**config.mk**
```make
export PLATFORM = asap7
export DESIGN_NAME = pla_eval_engine
export DESIGN_NICKNAME = d
export VERILOG_FILES = /design/src/rtl/pla_eval_pkg.sv /design/src/rtl/pla_term_array.sv /design/src/rtl/pla_eval_engine.sv
export SDC_FILE = /design/constraint.sdc
export NUM_CORES = 1
export LEC_CHECK = 0
export ABC_AREA = 1
export BUFFER_PORTS_ARGS = -buffer_cell BUFx2_ASAP7_75t_R
export CORE_MARGIN = 0.5
export CORE_UTILIZATION = 51
export CORNER = BC
export CTS_CLUSTER_DIAMETER = 40
export CTS_CLUSTER_SIZE = 8
export DETAILED_ROUTE_END_ITERATION = 12
export PLACE_DENSITY = 0.69
export SYNTH_ARGS = -nofsm -noshare
export SYNTH_HDL_FRONTEND = slang
export SYNTH_SLANG_ARGS = --single-unit
```
**constraint.sdc**
```tcl
# times in ps, capacitances in fF
create_clock -name clk -period 445 [get_ports clk]
set_clock_uncertainty 20 [all_clocks]
set_input_delay 44.5 -clock clk [delete_from_list [all_inputs] [get_ports clk]]
set_output_delay 44.5 -clock clk [all_outputs]
set_load 5 [all_outputs]
```
**src/rtl/pla_eval_pkg.sv**
```systemverilog
// Shared constants and helpers for the PLA evaluation engine.
package pla_eval_pkg;

  localparam int DEF_N_IN   = 4;
  localparam int DEF_N_OUT  = 7;
  localparam int DEF_N_TERM = 16;
  localparam int CNT_W      = 32;
  localparam int PIPE_LAT   = 2;

  // Number of set bits in a 32-bit word, used to score output toggles.
  function automatic logic [CNT_W-1:0] popcount32(input logic [31:0] v);
    logic [CNT_W-1:0] n;
    n = '0;
    for (int i = 0; i < 32; i++) n = n + CNT_W'(v[i]);
    return n;
  endfunction

endpackage

```
**src/rtl/pla_term_array.sv**
```systemverilog
// Product-term table: per-slot enable, care mask, required values and
// OR-plane mask, plus the combinational match vector for one lookup.
module pla_term_array
  import pla_eval_pkg::*;
#(
  parameter int N_IN   = DEF_N_IN,
  parameter int N_OUT  = DEF_N_OUT,
  parameter int N_TERM = DEF_N_TERM,
  localparam int TW    = $clog2(N_TERM)
) (
  input  logic              clk,
  input  logic              rst,
  input  logic              wr_en,
  input  logic [TW-1:0]     wr_idx,
  input  logic              wr_term_en,
  input  logic [N_IN-1:0]   wr_care,
  input  logic [N_IN-1:0]   wr_val,
  input  logic [N_OUT-1:0]  wr_out,
  input  logic [N_IN-1:0]   lookup,
  output logic [N_TERM-1:0] match,
  output logic [N_OUT-1:0]  term_out [N_TERM]
);

  logic [N_TERM-1:0] en_q, en_d;
  logic [N_IN-1:0]   care_q [N_TERM];
  logic [N_IN-1:0]   care_d [N_TERM];
  logic [N_IN-1:0]   val_q  [N_TERM];
  logic [N_IN-1:0]   val_d  [N_TERM];
  logic [N_OUT-1:0]  out_q  [N_TERM];
  logic [N_OUT-1:0]  out_d  [N_TERM];

  // Slot write: indices with no matching slot fall through untouched.
  always_comb begin
    // NOTE: every comb output gets a default first so no path infers a latch.
    en_d   = en_q;
    care_d = care_q;
    val_d  = val_q;
    out_d  = out_q;
    for (int t = 0; t < N_TERM; t++) begin
      if (wr_en && (wr_idx == TW'(t))) begin
        en_d[t]   = wr_term_en;
        care_d[t] = wr_care;
        val_d[t]  = wr_val;
        out_d[t]  = wr_out;
      end
    end
  end

  // Enables are the only reset state of the table.
  always_ff @(posedge clk) begin
    // NOTE: sequential state uses non-blocking assignment to avoid update races.
    if (rst) en_q <= '0;
    else     en_q <= en_d;
  end

  // Term contents.
  always_ff @(posedge clk) begin
    // NOTE: the table payload is deliberately unreset; a cleared enable hides it.
    care_q <= care_d;
    val_q  <= val_d;
    out_q  <= out_d;
  end

  // A term matches when enabled and every cared-for bit equals its value.
  always_comb begin
    match = '0;
    for (int t = 0; t < N_TERM; t++)
      match[t] = en_q[t] && (((lookup ^ val_q[t]) & care_q[t]) == '0);
  end

  assign term_out = out_q;

endmodule

```
**src/rtl/pla_eval_engine.sv**
```systemverilog
// PLA evaluation engine: term-write port, two-stage evaluation pipeline
// (S1 = match vector, S2 = OR result) with valid/ready handshakes.
// Optional output toggle counter enabled by PLA_TOGGLE_CNT_EN.
module pla_eval_engine
  import pla_eval_pkg::*;
#(
  parameter int N_IN   = DEF_N_IN,
  parameter int N_OUT  = DEF_N_OUT,
  parameter int N_TERM = DEF_N_TERM,
  localparam int TW    = $clog2(N_TERM)
) (
  input  logic             clk,
  input  logic             rst,
  input  logic             cfg_valid,
  output logic             cfg_ready,
  input  logic [TW-1:0]    cfg_idx,
  input  logic             cfg_en,
  input  logic [N_IN-1:0]  cfg_care,
  input  logic [N_IN-1:0]  cfg_val,
  input  logic [N_OUT-1:0] cfg_out,
  input  logic             in_valid,
  output logic             in_ready,
  input  logic [N_IN-1:0]  in_data,
  output logic             out_valid,
  input  logic             out_ready,
`ifdef PLA_TOGGLE_CNT_EN
  input  logic             toggle_clr,
  output logic [CNT_W-1:0] toggle_cnt,
`endif
  output logic [N_OUT-1:0] out_data
);

  logic              s1_valid_q, s1_valid_d;
  logic [N_TERM-1:0] s1_match_q, s1_match_d;
  logic              s2_valid_q, s2_valid_d;
  logic [N_OUT-1:0]  s2_data_q, s2_data_d;
  logic [N_TERM-1:0] term_match;
  logic [N_OUT-1:0]  term_out [N_TERM];
  logic [N_OUT-1:0]  or_result;
  logic              s2_free;
  logic              cfg_fire;

  pla_term_array #(
    .N_IN  (N_IN),
    .N_OUT (N_OUT),
    .N_TERM(N_TERM)
  ) u_terms (
    .clk       (clk),
    .rst       (rst),
    .wr_en     (cfg_fire),
    .wr_idx    (cfg_idx),
    .wr_term_en(cfg_en),
    .wr_care   (cfg_care),
    .wr_val    (cfg_val),
    .wr_out    (cfg_out),
    .lookup    (in_data),
    .match     (term_match),
    .term_out  (term_out)
  );

  // Handshakes; term writes only when nothing is in flight or arriving.
  always_comb begin
    s2_free   = !s2_valid_q || out_ready;
    in_ready  = !rst && (!s1_valid_q || s2_free);
    cfg_ready = !rst && !s1_valid_q && !s2_valid_q && !in_valid;
    cfg_fire  = cfg_valid && cfg_ready;
    out_valid = !rst && s2_valid_q;
    out_data  = rst ? '0 : s2_data_q;
  end

  // OR plane over the registered match vector.
  always_comb begin
    or_result = '0;
    for (int t = 0; t < N_TERM; t++)
      if (s1_match_q[t]) or_result = or_result | term_out[t];
  end

  // Pipeline advance: S2 holds its result while stalled or empty.
  always_comb begin
    s1_valid_d = s1_valid_q;
    s1_match_d = s1_match_q;
    s2_valid_d = s2_valid_q;
    s2_data_d  = s2_data_q;
    if (in_ready) begin
      s1_valid_d = in_valid;
      if (in_valid) s1_match_d = term_match;
    end
    if (s2_free) begin
      s2_valid_d = s1_valid_q;
      if (s1_valid_q) s2_data_d = or_result;
    end
  end

  // Pipeline registers.
  always_ff @(posedge clk) begin
    if (rst) begin
      s1_valid_q <= 1'b0;
      s1_match_q <= '0;
      s2_valid_q <= 1'b0;
      s2_data_q  <= '0;
    end else begin
      s1_valid_q <= s1_valid_d;
      s1_match_q <= s1_match_d;
      s2_valid_q <= s2_valid_d;
      s2_data_q  <= s2_data_d;
    end
  end

`ifdef PLA_TOGGLE_CNT_EN
  logic [CNT_W-1:0] toggle_cnt_q, toggle_cnt_d;
  logic [N_OUT-1:0] prev_out_q, prev_out_d;
  logic [CNT_W:0]   toggle_sum;

  // Saturating toggle accumulation per out handshake; clear wins.
  always_comb begin
    toggle_sum   = {1'b0, toggle_cnt_q}
                 + {1'b0, popcount32(32'(s2_data_q ^ prev_out_q))};
    toggle_cnt_d = toggle_cnt_q;
    prev_out_d   = prev_out_q;
    if (out_valid && out_ready) begin
      prev_out_d   = s2_data_q;
      toggle_cnt_d = toggle_sum[CNT_W] ? '1 : toggle_sum[CNT_W-1:0];
    end
    if (toggle_clr) toggle_cnt_d = '0;
  end

  // Toggle counter and previous-output registers.
  always_ff @(posedge clk) begin
    if (rst) begin
      toggle_cnt_q <= '0;
      prev_out_q   <= '0;
    end else begin
      toggle_cnt_q <= toggle_cnt_d;
      prev_out_q   <= prev_out_d;
    end
  end

  assign toggle_cnt = rst ? '0 : toggle_cnt_q;
`endif

endmodule

```
### After elaboration in Yosys (flattened, before gate mapping)

Index checks and enable logic that the tools add are counted.

* register bits: 281
* input bits: 29
* output and inout bits: 10

* equal/unequal tests: 15
* multiplexer cells: 17
* bitwise gates (word level): 47
* reduce and logical (&&, ||, !) cells: 63

Operators by type and width (count)
* 7-bit two-way mux: 17
* 7-bit bitwise OR: 15
* 4-bit zero test: 17
* 4-bit AND: 16
* 4-bit XOR: 16
* 1-bit logical AND: 38
* 4-bit equality test, second input constant: 8
* 4-bit by 3-bit equality test with 1-bit output, second input constant: 4
* 4-bit by 2-bit equality test with 1-bit output, second input constant: 2
* 4-bit by 1-bit equality test with 1-bit output, second input constant: 1
* 1-bit zero test: 4
* 2-bit AND reduction: 2
* 1-bit logical OR: 2

### Logic depth before layout (Yosys ltp)

Gate-level depths: netlist of run 1.

* depth in word-level cells: 31
* gate-level depth with buffers: 8
* depth with buffers taken out: 6

### Modules after synthesis

Synthesis of run 1 repeated with hierarchy kept, for this count alone.

* cell total of the unflattened synthesis: 1582
* area total of the unflattened synthesis: 211.439 um^2

By module, submodules not included
* pla_term_array: instances 1, cells each 1297, area each 177.993 um^2, seq. area each 74.650 um^2
* pla_eval_engine: instances 1, cells each 285, area each 33.447 um^2, seq. area each 7.290 um^2

### Worst setup path after synthesis of run 1

OpenSTA, ideal clock, no wires.

* kind: register to register
* start point: register s2_valid_q
* end point: register s1_match_q[11]
* arrival: 192.6 ps
* required time: 413.8 ps
* setup slack: 221.3 ps
* cell stages (with the launch flop): 9
* path through: DFFHQNx1 > NOR2x1 > NAND2x1 > AND3x1 > BUFx3 > NOR2x1 > BUFx6f > NAND2x1 > OAI21x1

* cells in the longest elaborated chain, start to end: 5

Ends and longest elaborated chain
* start, declared: RTL line pla_eval_engine.sv:35 `logic s2_valid_q, s2_valid_d;`
* start signal, assigned: RTL line pla_eval_engine.sv:104 `s2_valid_q <= s2_valid_d;`
* 1-bit zero test: RTL line pla_eval_engine.sv:63 `s2_free = !s2_valid_q || out_ready;`
* 1-bit logical OR: RTL line pla_eval_engine.sv:63
* 1-bit logical OR: RTL line pla_eval_engine.sv:64 `in_ready = !rst && (!s1_valid_q || s2_free);`
* 1-bit logical AND: RTL line pla_eval_engine.sv:64
* 2-bit AND reduction (no source line)
* end signal, assigned: RTL line pla_eval_engine.sv:103 `s1_match_q <= s1_match_d;`
* end, declared: RTL line pla_eval_engine.sv:34 `logic [N_TERM-1:0] s1_match_q, s1_match_d;`

Every way passes these cells.
A chain may end at the register's enable or synchronous reset.

### Worst setup path in the final report of run 1

* start point: register s2_valid_q
* end point: register u_terms.care_q[19] (netlist name)

* cells in the longest elaborated chain, start to end: 5

Ends and longest elaborated chain
* 1-bit zero test: RTL line pla_eval_engine.sv:65 `cfg_ready = !rst && !s1_valid_q && !s2_valid_q && !in_valid;`
* 1-bit logical AND (2 in a row): RTL line pla_eval_engine.sv:65
* 1-bit logical AND: RTL line pla_eval_engine.sv:66 `cfg_fire = cfg_valid && cfg_ready;`
* 1-bit logical AND: RTL line pla_term_array.sv:40 `if (wr_en && (wr_idx == TW'(t))) begin`
* end signal, assigned: RTL line pla_term_array.sv:59 `care_q <= care_d;`
* end, declared: RTL line pla_term_array.sv:25 `logic [N_IN-1:0] care_q [N_TERM];`

Every way passes these cells.

==> run summary, run 1 <==
Timing
• 0 — count of endpoints failing hold in the final timing report
• 0.691 ps — minimum hold slack
• 316 ps — min Tclk post-route
• 3170 MHz — maximum clock rate
• 0 ps — final total negative setup slack
• 0 — Final Max Slew Viols
• 31.7% — Slew HR
• 0 — count of endpoints failing setup in the final report
• 219 ps — pin slew with the least headroom to its limit
• no — unrepaired setup endpoints after global routing
• 71.0% — fraction of the cycle the final worst path needs

Global route
• 12554 — via count of the first global-routing pass
• 63 — maximum number of pins on one net before global-route repair
• 0 — grt ovf
• 11.8% — overall track demand over capacity in global routing
• 7.12 mm — first-pass GRT wire length

Critical path
• 486 ps — endpoint required time on the critical path
• flip-flop — startpoint type of the worst setup path
• flip-flop — category of the worst setup path capture point
• 357 ps — arrival time at the worst endpoint
• reg -> reg — classification of the worst setup path
• 6 — path depth of the worst reg2reg path
• 26 — highest net fanout along the worst path

Placement
• 38 — number of port buffers
• 0.582 — final estimated routing congestion in global placement
• 227 um2 — Placement Cell Area
• 3.12 mm — HPWL after detailed placement

Worst hold path
• in -> reg — Worst Hold Class
• 3 — instance count along the most critical hold path

Clock network
• 2 — Max H-tree Level
• 41 — Inserted Clock Buffers
• BUFx4_ASAP7_75t_R — clock root buffer master
• 10 ps — clock input transition at the sequential cells of the worst setup and hold paths
• 3 — Bufs on Longest Clock Path
• 75 ps — clock latency at the later pin of the worst-skew pair
• 281 — TritonCTS Sinks
• done — clock tree from TritonCTS
• 0 — post-CTS setup repair buffer count

Route
• 0 — DR DRC count
• 1.99 mm — M2 wire length
• 4.73 mm — aggregate routed wire length
• 2.52 um — drt wl/cell
• 4 — router iterations before antenna repair
• 14244 — total vias in the final route
• 0 — antenna-violating nets left
• 248 — number of DRC markers in iteration 0
• 7.58 — vias per cell
• 328 um — M4 layer wire length in the routed design
• 2.32 mm — M3 WL

Synth
• 1 — Yosys Warn Count
• 35.9% — register area share after synthesis
• DFFHQNx1_ASAP7_75t_R — post-synth top area cell
• 1738 — cell count after synthesis
• 1767 — net count of the mapped netlist
• NAND2x1_ASAP7_75t_R, NAND3x1_ASAP7_75t_R, DFFHQNx1_ASAP7_75t_R, AO21x1_ASAP7_75t_R, INVx1_ASAP7_75t_R — synth cell count leaders
• 0.131 um2 — Syn Area/Cell
• DFFHQNx1_ASAP7_75t_R, NAND3x1_ASAP7_75t_R, NAND2x1_ASAP7_75t_R — largest cells by area after synthesis
• NAND2x1_ASAP7_75t_R — most used standard cell by instance count after synthesis
• 281 — number of flip-flops and latches in the synthesized netlist
• 228 um2 — Syn Std Cell Area
• DFFHQNx1_ASAP7_75t_R — ys flop type
• 35.9% — proportion of netlist area held by the largest area contributor
• 0% — async set-or-reset flop fraction in the synthesized netlist
• 26 — Distinct cells, synth

Flow run
• 0 — Max Cap Viol

Die
• 51.4% — initial cell density of the core
• 444 um2 — core area
• 22.1 um — Die Wd
• 39 — Boundary Pins
• 22.1 um — die boundary height
• 491 um2 — die area
• 78 — site row count

Final layout
• 8.53% — fraction of final layout cells sized beyond drive strength 1
• 53.1% — core utilization of the finished layout
• 3.29% — Area growth syn-to-layout
• 0 — antenna diode count
• 236 um2 — Layout Cell Area excl Fill
• 1750 — total number of nets in the final design

Power
• 146 nW — leakage power of the design
• 5.11 mV — Max VDD drop
• 0.00244 W — total power
• 10300 nW/um2 — total power divided by cell area

Status
• completed — run status

-- through the flow --
stage	setup WS, ps	instances
3_5_place_dp	108	1818
3_3_place_gp	112	1818
5_1_grt	122	1880
2_1_floorplan	221	1738
4_1_cts	139	1879
6_report	129	1880
-- layout make-up --
| cell class | instances | area, um2 |
|---|---|---|
| Sequential cell | 281 | 81.9 |
| Fill cell | 2186 | 208 |
| Clock buffer | 44 | 7.49 |
| Inverter | 172 | 7.52 |
| Timing Repair Buffer | 79 | 6.47 |
| Tap cell | 156 | 4.55 |
| Multi-Input combinational cell | 1146 | 127 |
| Clock inverter | 2 | 0.219 |
-- path summary, 6_finish.rpt --
| check | startpoint | end | slack (ps) |
|---|---|---|---|
| min reg2reg | u_terms.care_q[24] | u_terms.care_q[24] | 23 |
| min | cfg_val[3] | u_terms.val_q[35] | 0.7 |
| max | s2_valid_q | u_terms.care_q[19] | 129 |
| max reg2reg | s2_valid_q | u_terms.care_q[19] | 129 |
-- sequential cells by signal (all words and copies together), names as in the netlist --
name and count:
s1_valid_q 1, s2_valid_q 1, u_terms.val_q 64, s2_data_q 7
s1_match_q 16, u_terms.en_q 16, u_terms.term_out 112, u_terms.care_q 64
-- where the power goes --
part / internal [W] / switching [W]
Combinational: 0.000176 / 0.000266
Clock: 0.000438 / 0.000348
Sequential: 0.00114 / 0.0000629
-- critical path, cell delays in order (launching register included) --
cell,delay [ps]
DFFHQNx1_ASAP7_75t_R,48
AND2x2_ASAP7_75t_R,26
NAND3x2_ASAP7_75t_R,22
NOR3x2_ASAP7_75t_R,65
BUFx3_ASAP7_75t_R,54
AO21x1_ASAP7_75t_R,29
NAND2x1_ASAP7_75t_R,8
-- per-layer routing --
layer	up-vias	track usage, %	part of all wire [%]
M7	-	0	0
M4	86	2.24	6.9
M5	0	2.28	2.2
M2	7984	29.4	42
M3	604	23.4	49
M1	5570	-	-
M6	0	0	0
-- cells by family (layout without fill, tap and decap cells) --
family / Yosys count / in the layout / synth area share, %
buffers and inverters: 311 / 297 / 8.49
AND/OR/NAND/NOR: 814 / 814 / 41.4
AO/OA/AOI/OAI: 332 / 332 / 14.2
flip-flops: 281 / 281 / 35.9
-- cells in the final DEF (no fill, tap or decap), types with 19 or more instances in the layout --
cell / instances
AO21x1_ASAP7_75t_R: 253
AOI21x1_ASAP7_75t_R: 23
BUFx2_ASAP7_75t_R: 55
BUFx3_ASAP7_75t_R: 19
BUFx8_ASAP7_75t_R: 37
DFFHQNx1_ASAP7_75t_R: 281
INVx1_ASAP7_75t_R: 172
NAND2x1_ASAP7_75t_R: 405
NAND3x1_ASAP7_75t_R: 295
NOR2x1_ASAP7_75t_R: 69
OAI21x1_ASAP7_75t_R: 32
-- timing repair --
item                                   4_1_cts  5_1_grt
hold buffers                                15        1
resized for setup                            0        0
endpoints found under the hold margin       37        1
Power figures use the tool's default switching activity.
==> inputs of run 2 (changes only) <==
clock period = 310 ps   (was 445 ps; I/O delays follow)
==> run 2 against run 1 <==
Combinational power is 49% higher; via count is 3.0% higher; hold slack better by 4.4 ps; setup slack worse by 99 ps; cell count is 3.4% higher; sequential share of layout area is 0.74 points lower; core utilization is 1.2 points higher; total power is 44% higher; flip-flop and latch count stayed put; sequential power is 43% higher.
==> run summary, run 2 (synthesized netlist as in run 1, its figures left out) <==
Global route
• 13160 — via count of the first global-routing pass
• 0 — grt ovf
• 52 — maximum number of pins on one net before global-route repair
• 7.41 mm — first-pass GRT wire length
• 12.3% — overall track demand over capacity in global routing

Clock network
• 76 ps — clock latency at the later pin of the worst-skew pair
• 281 — TritonCTS Sinks
• 2 — Max H-tree Level
• done — clock tree from TritonCTS
• 3 — Bufs on Longest Clock Path
• BUFx4_ASAP7_75t_R — clock root buffer master
• 41 — Inserted Clock Buffers
• 0 — post-CTS setup repair buffer count
• 0 — PostCTS Resize Cnt
• 11 ps — clock input transition at the sequential cells of the worst setup and hold paths

Critical path
• s2_valid_q — Critical Path Source
• flip-flop — category of the worst setup path capture point
• reg -> reg — classification of the worst setup path
• s2_valid_q — RR Startpoint
• DFFHQNx1_ASAP7_75t_R — slowest cell on the critical path
• AND2x2, NAND3x2, NOR3x2, BUFx3, BUFx6f, AO21x1, NAND2x1 — critical path, cell by cell
• 323 ps — arrival time at the worst endpoint
• 29 — highest net fanout along the worst path
• 353 ps — endpoint required time on the critical path
• flip-flop — startpoint type of the worst setup path
• 47 ps — peak per-stage delay on the critical path

Final layout
• 241 um2 — Layout Cell Area excl Fill
• 1814 — total number of nets in the final design
• 0 — antenna diode count
• NAND2x1_ASAP7_75t_R — leading cell type in the layout, fill and taps excluded
• 11.8% — fraction of final layout cells sized beyond drive strength 1
• NAND2x1_ASAP7_75t_R, NAND3x1_ASAP7_75t_R, DFFHQNx1_ASAP7_75t_R — commonest non-fill, non-tap cells in the layout
• 112 — max reg flops
• 54.3% — core utilization of the finished layout
• 2226 — # fillers
• 5.55% — Area growth syn-to-layout

Placement
• 228 um2 — Placement Cell Area
• 0.564 — final estimated routing congestion in global placement
• 38 — number of port buffers
• 3.21 mm — HPWL after detailed placement

Timing
• no — unrepaired setup endpoints after global routing
• 0 — count of endpoints failing hold in the final timing report
• 55.4% — Slew HR
• 0 — Final Max Slew Viols
• 143 ps — pin slew with the least headroom to its limit
• 0 — count of endpoints failing setup in the final report
• 280 ps — min Tclk post-route
• 0 ps — final total negative setup slack
• 3570 MHz — maximum clock rate
• 90.4% — fraction of the cycle the final worst path needs

Route
• 14676 — total vias in the final route
• 0 — antenna-violating nets left
• 4 — router iterations before antenna repair
• 231 — number of DRC markers in iteration 0
• 2.52 um — drt wl/cell
• 4.90 mm — aggregate routed wire length
• 0 — DR DRC count
• 7.55 — vias per cell

Flow run
• 0 — Max Cap Viol

Power
• 150 nW — leakage power of the design
• 6.54 mV — Max VDD drop
• 0.00351 W — total power
• 14600 nW/um2 — total power divided by cell area

Die
• 51.4% — initial cell density of the core
• 22.1 um — Die Wd
• 78 — site row count
• 444 um2 — core area
• 491 um2 — die area
• 22.1 um — die boundary height
• 39 — Boundary Pins

Status
• completed — run status

Worst hold path
• in -> reg — Worst Hold Class
• cfg_care[3] — hold_sp

-- run 2: cell count changes in the layout (fill, tap and decap cells not counted), sizes merged --
cell  before  now
BUF      123  187
-- run 2: power breakdown --
part           leakage (nW)  internal (W)  total [W]  switching, W
Clock                  6.69      0.000628    0.00112      0.000493
Combinational           101      0.000267   0.000657      0.000390
Sequential             42.7       0.00164    0.00173     0.0000908
Total                   150       0.00254    0.00351      0.000974
-- run 2: layer usage --
| layer | wire length, um | global-route usage, % | share of wire [%] | vias to the layer above |
|---|---|---|---|---|
| M6 | 0 | 0 | 0 | 0 |
| M2 | 2000 | 30.2 | 41 | 8270 |
| M3 | 2460 | 25.4 | 50 | 612 |
| M1 | - | - | - | 5697 |
| M7 | 0 | 0 | 0 | - |
| M4 | 353 | 1.97 | 7.2 | 97 |
| M5 | 82 | 2.05 | 1.7 | 0 |
-- run 2: final timing paths --
check                                     endpoint  slack (ps)  cells past startpoint
worst min-delay path            u_terms.care_q[39]           5                      4
worst max register to register  u_terms.care_q[12]          30                      7
worst max-delay path            u_terms.care_q[12]          30                      7
worst min register to register  u_terms.care_q[28]          23                      2
-- run 2: area by class of cell --
cell class / count / area (um2) / share of cell area [%]
Clock buffer: 44 / 7.49 / 3.11
Tap cell: 156 / 4.55 / 1.89
Timing Repair Buffer: 143 / 11.6 / 4.83
Sequential cell: 281 / 81.9 / 34.0
Multi-Input combinational cell: 1146 / 127 / 52.9
Inverter: 172 / 7.52 / 3.12
Clock inverter: 2 / 0.219 / 0.0908
-- run 2: worst max-delay path, delay by kind of cell (launching register included) --
| kind | cells | cell delay, ps |
|---|---|---|
| simple gates | 4 | 90 |
| buf+inv | 2 | 58 |
| compound gates | 1 | 27 |
| flops | 1 | 47 |
-- run 2: per-stage QoR --
| step | hold slack, ps | cells | worst slack [ps] |
|---|---|---|---|
| 2_1_floorplan | 16.1 | 1738 | 86.3 |
| 3_3_place_gp | 22.4 | 1831 | 44.3 |
| 3_5_place_dp | 22.6 | 1831 | 41.3 |
| 4_1_cts | 0.0161 | 1940 | 40.0 |
| 5_1_grt | 0.721 | 1944 | 23.7 |
| 6_report | 5.06 | 1944 | 29.7 |
-- run 2: timing repair --
item                                    CTS  global route
hold endpoints to repair                265             6
hold buffers                             63             4
endpoints found under the setup margin    0             0
==> inputs of run 3 (changes only) <==
PLACE_DENSITY = 0.73   (was 0.69)
==> run 3 against run 2 <==
Register-to-register slack worse by 5 ps; sequential share of layout area rose by 0.23 points; largest cell class unchanged; routed wire length decreased by 4.5%; die area unchanged; combinational power down 1%; total power decreased by 0.46%; global-route usage is 0.65 points lower; hold slack got worse by 4.1 ps; cell count shrank 1.2%; largest power group unchanged; flip-flop and latch count stayed put.
==> run summary, run 3 (synthesized netlist as in run 1, its figures left out) <==
Critical path
• AND2x2, NAND3x2, NOR3x2, BUFx6f, AO21x1, NAND2x1 — critical path, cell by cell
• flip-flop — category of the worst setup path capture point
• 6 — path depth of the worst reg2reg path
• 350 ps — endpoint required time on the critical path
• DFFHQNx1_ASAP7_75t_R — slowest cell on the critical path
• 326 ps — arrival time at the worst endpoint
• 47 ps — peak per-stage delay on the critical path
• 1 — count of buffer and inverter cells on the critical path
• reg -> reg — classification of the worst setup path
• 48 — highest net fanout along the worst path
• simple AND/OR/NAND/NOR gates — cell family with the largest share of critical-path delay
• flip-flop — startpoint type of the worst setup path
• 6 — total number of cells along the worst setup path

Clock network
• 0 — PostCTS Resize Cnt
• 10 ps — clock input transition at the sequential cells of the worst setup and hold paths
• 281 — TritonCTS Sinks
• 73 ps — clock latency at the later pin of the worst-skew pair
• 3 — Bufs on Longest Clock Path
• 36 — hold buffers post-CTS
• done — clock tree from TritonCTS
• 2 — Max H-tree Level
• 41 — Inserted Clock Buffers
• 0 — post-CTS setup repair buffer count
• BUFx4_ASAP7_75t_R — clock root buffer master

Worst hold path
• in -> reg — Worst Hold Class
• 4 — instance count along the most critical hold path

Route
• 0 — antenna-violating nets left
• 7.57 — vias per cell
• 284 — number of DRC markers in iteration 0
• 4.68 mm — aggregate routed wire length
• 4 — router iterations before antenna repair
• 14533 — total vias in the final route
• 2.43 um — drt wl/cell
• 0 — DR DRC count

Die
• 39 — Boundary Pins
• 78 — site row count
• 51.4% — initial cell density of the core
• 22.1 um — Die Wd
• 22.1 um — die boundary height
• 491 um2 — die area
• 444 um2 — core area

Global route
• 49 — maximum number of pins on one net before global-route repair
• 7.15 mm — first-pass GRT wire length
• 13190 — via count of the first global-routing pass
• 11.6% — overall track demand over capacity in global routing
• 0 — grt ovf

Power
• 6.23 mV — Max VDD drop
• 149 nW — leakage power of the design
• 14600 nW/um2 — total power divided by cell area

Timing
• 133 ps — pin slew with the least headroom to its limit
• 92.1% — fraction of the cycle the final worst path needs
• 58.3% — Slew HR
• 0 — count of endpoints failing setup in the final report
• 0 — count of endpoints failing hold in the final timing report
• 3500 MHz — maximum clock rate
• 0 — Final Max Slew Viols
• no — unrepaired setup endpoints after global routing
• 0 ps — final total negative setup slack
• 285 ps — min Tclk post-route

Status
• completed — run status

Final layout
• 112 — max reg flops
• 4.83% — Area growth syn-to-layout
• 127 um2 — Multi-input gate area
• NAND2x1_ASAP7_75t_R, NAND3x1_ASAP7_75t_R, DFFHQNx1_ASAP7_75t_R — commonest non-fill, non-tap cells in the layout
• 81.9 um2 — area taken by flip-flops and latches
• 1791 — total number of nets in the final design
• NAND2x1_ASAP7_75t_R — leading cell type in the layout, fill and taps excluded
• 10.6% — fraction of final layout cells sized beyond drive strength 1
• 1920 — final cell count without fillers
• 2100 — # fillers
• 0 — antenna diode count

Placement
• 1837 — total instance count after detailed placement
• 0.559 — final estimated routing congestion in global placement
• 38 — number of port buffers
• 3.17 mm — HPWL after detailed placement

Flow run
• 0 — Max Cap Viol

[run 3: final cells by class]
type / instances / share of cell area (%)
multi-input combinational: 1146 / 53.3
sequential: 281 / 34.3
timing repair buffer: 120 / 4.22
inverter: 172 / 3.15
clock buffer: 44 / 3.13
tap: 156 / 1.90
clock inverter: 1 / 0.0427
[run 3: tightest hold or removal path: cells and delay by family]
kind | cells | cell delay, ps
AO/OA/AOI/OAI | 2 | 31
AND/OR/NAND/NOR | 1 | 13
buffers and inverters | 1 | 24
[run 3: metrics by stage]
stage          worst slack [ps]  power, W  hold slack, ps  instance area [um2]  utilization (%)
6_report                   24.5   0.00350           0.943                  239             53.9
3_5_place_dp               43.5   0.00241            22.5                  229             51.6
4_1_cts                    41.0   0.00350           0.219                  239             53.9
3_3_place_gp               48.0   0.00240            22.3                  229             51.6
2_1_floorplan              86.3   0.00235            16.1                  228                -
5_1_grt                    27.0   0.00358         0.00653                  239             53.9
[run 3: worst paths after layout]
kind | from | end | slack [ps]
hold / removal | in_data[3] | s1_match_q[9] | 0.9
setup / recovery | s2_valid_q | u_terms.care_q[41] | 25
setup reg to reg | s2_valid_q | u_terms.care_q[41] | 25
hold reg to reg | u_terms.care_q[51] | u_terms.care_q[51] | 23
[run 3: layer usage]
layer	up-vias	GRT usage (%)	wire (um)
M3	704	23.5	2280
M7	-	0	0
M6	0	0	0
M2	8086	28.8	1880
M1	5650	-	-
M5	0	1.80	85
M4	93	2.51	434
[run 3: where the power goes]
part | switching (W) | internal, W | total, W
Sequential | 0.0000909 | 0.00164 | 0.00173
Combinational | 0.000387 | 0.000263 | 0.000650
Clock | 0.000487 | 0.000625 | 0.00111
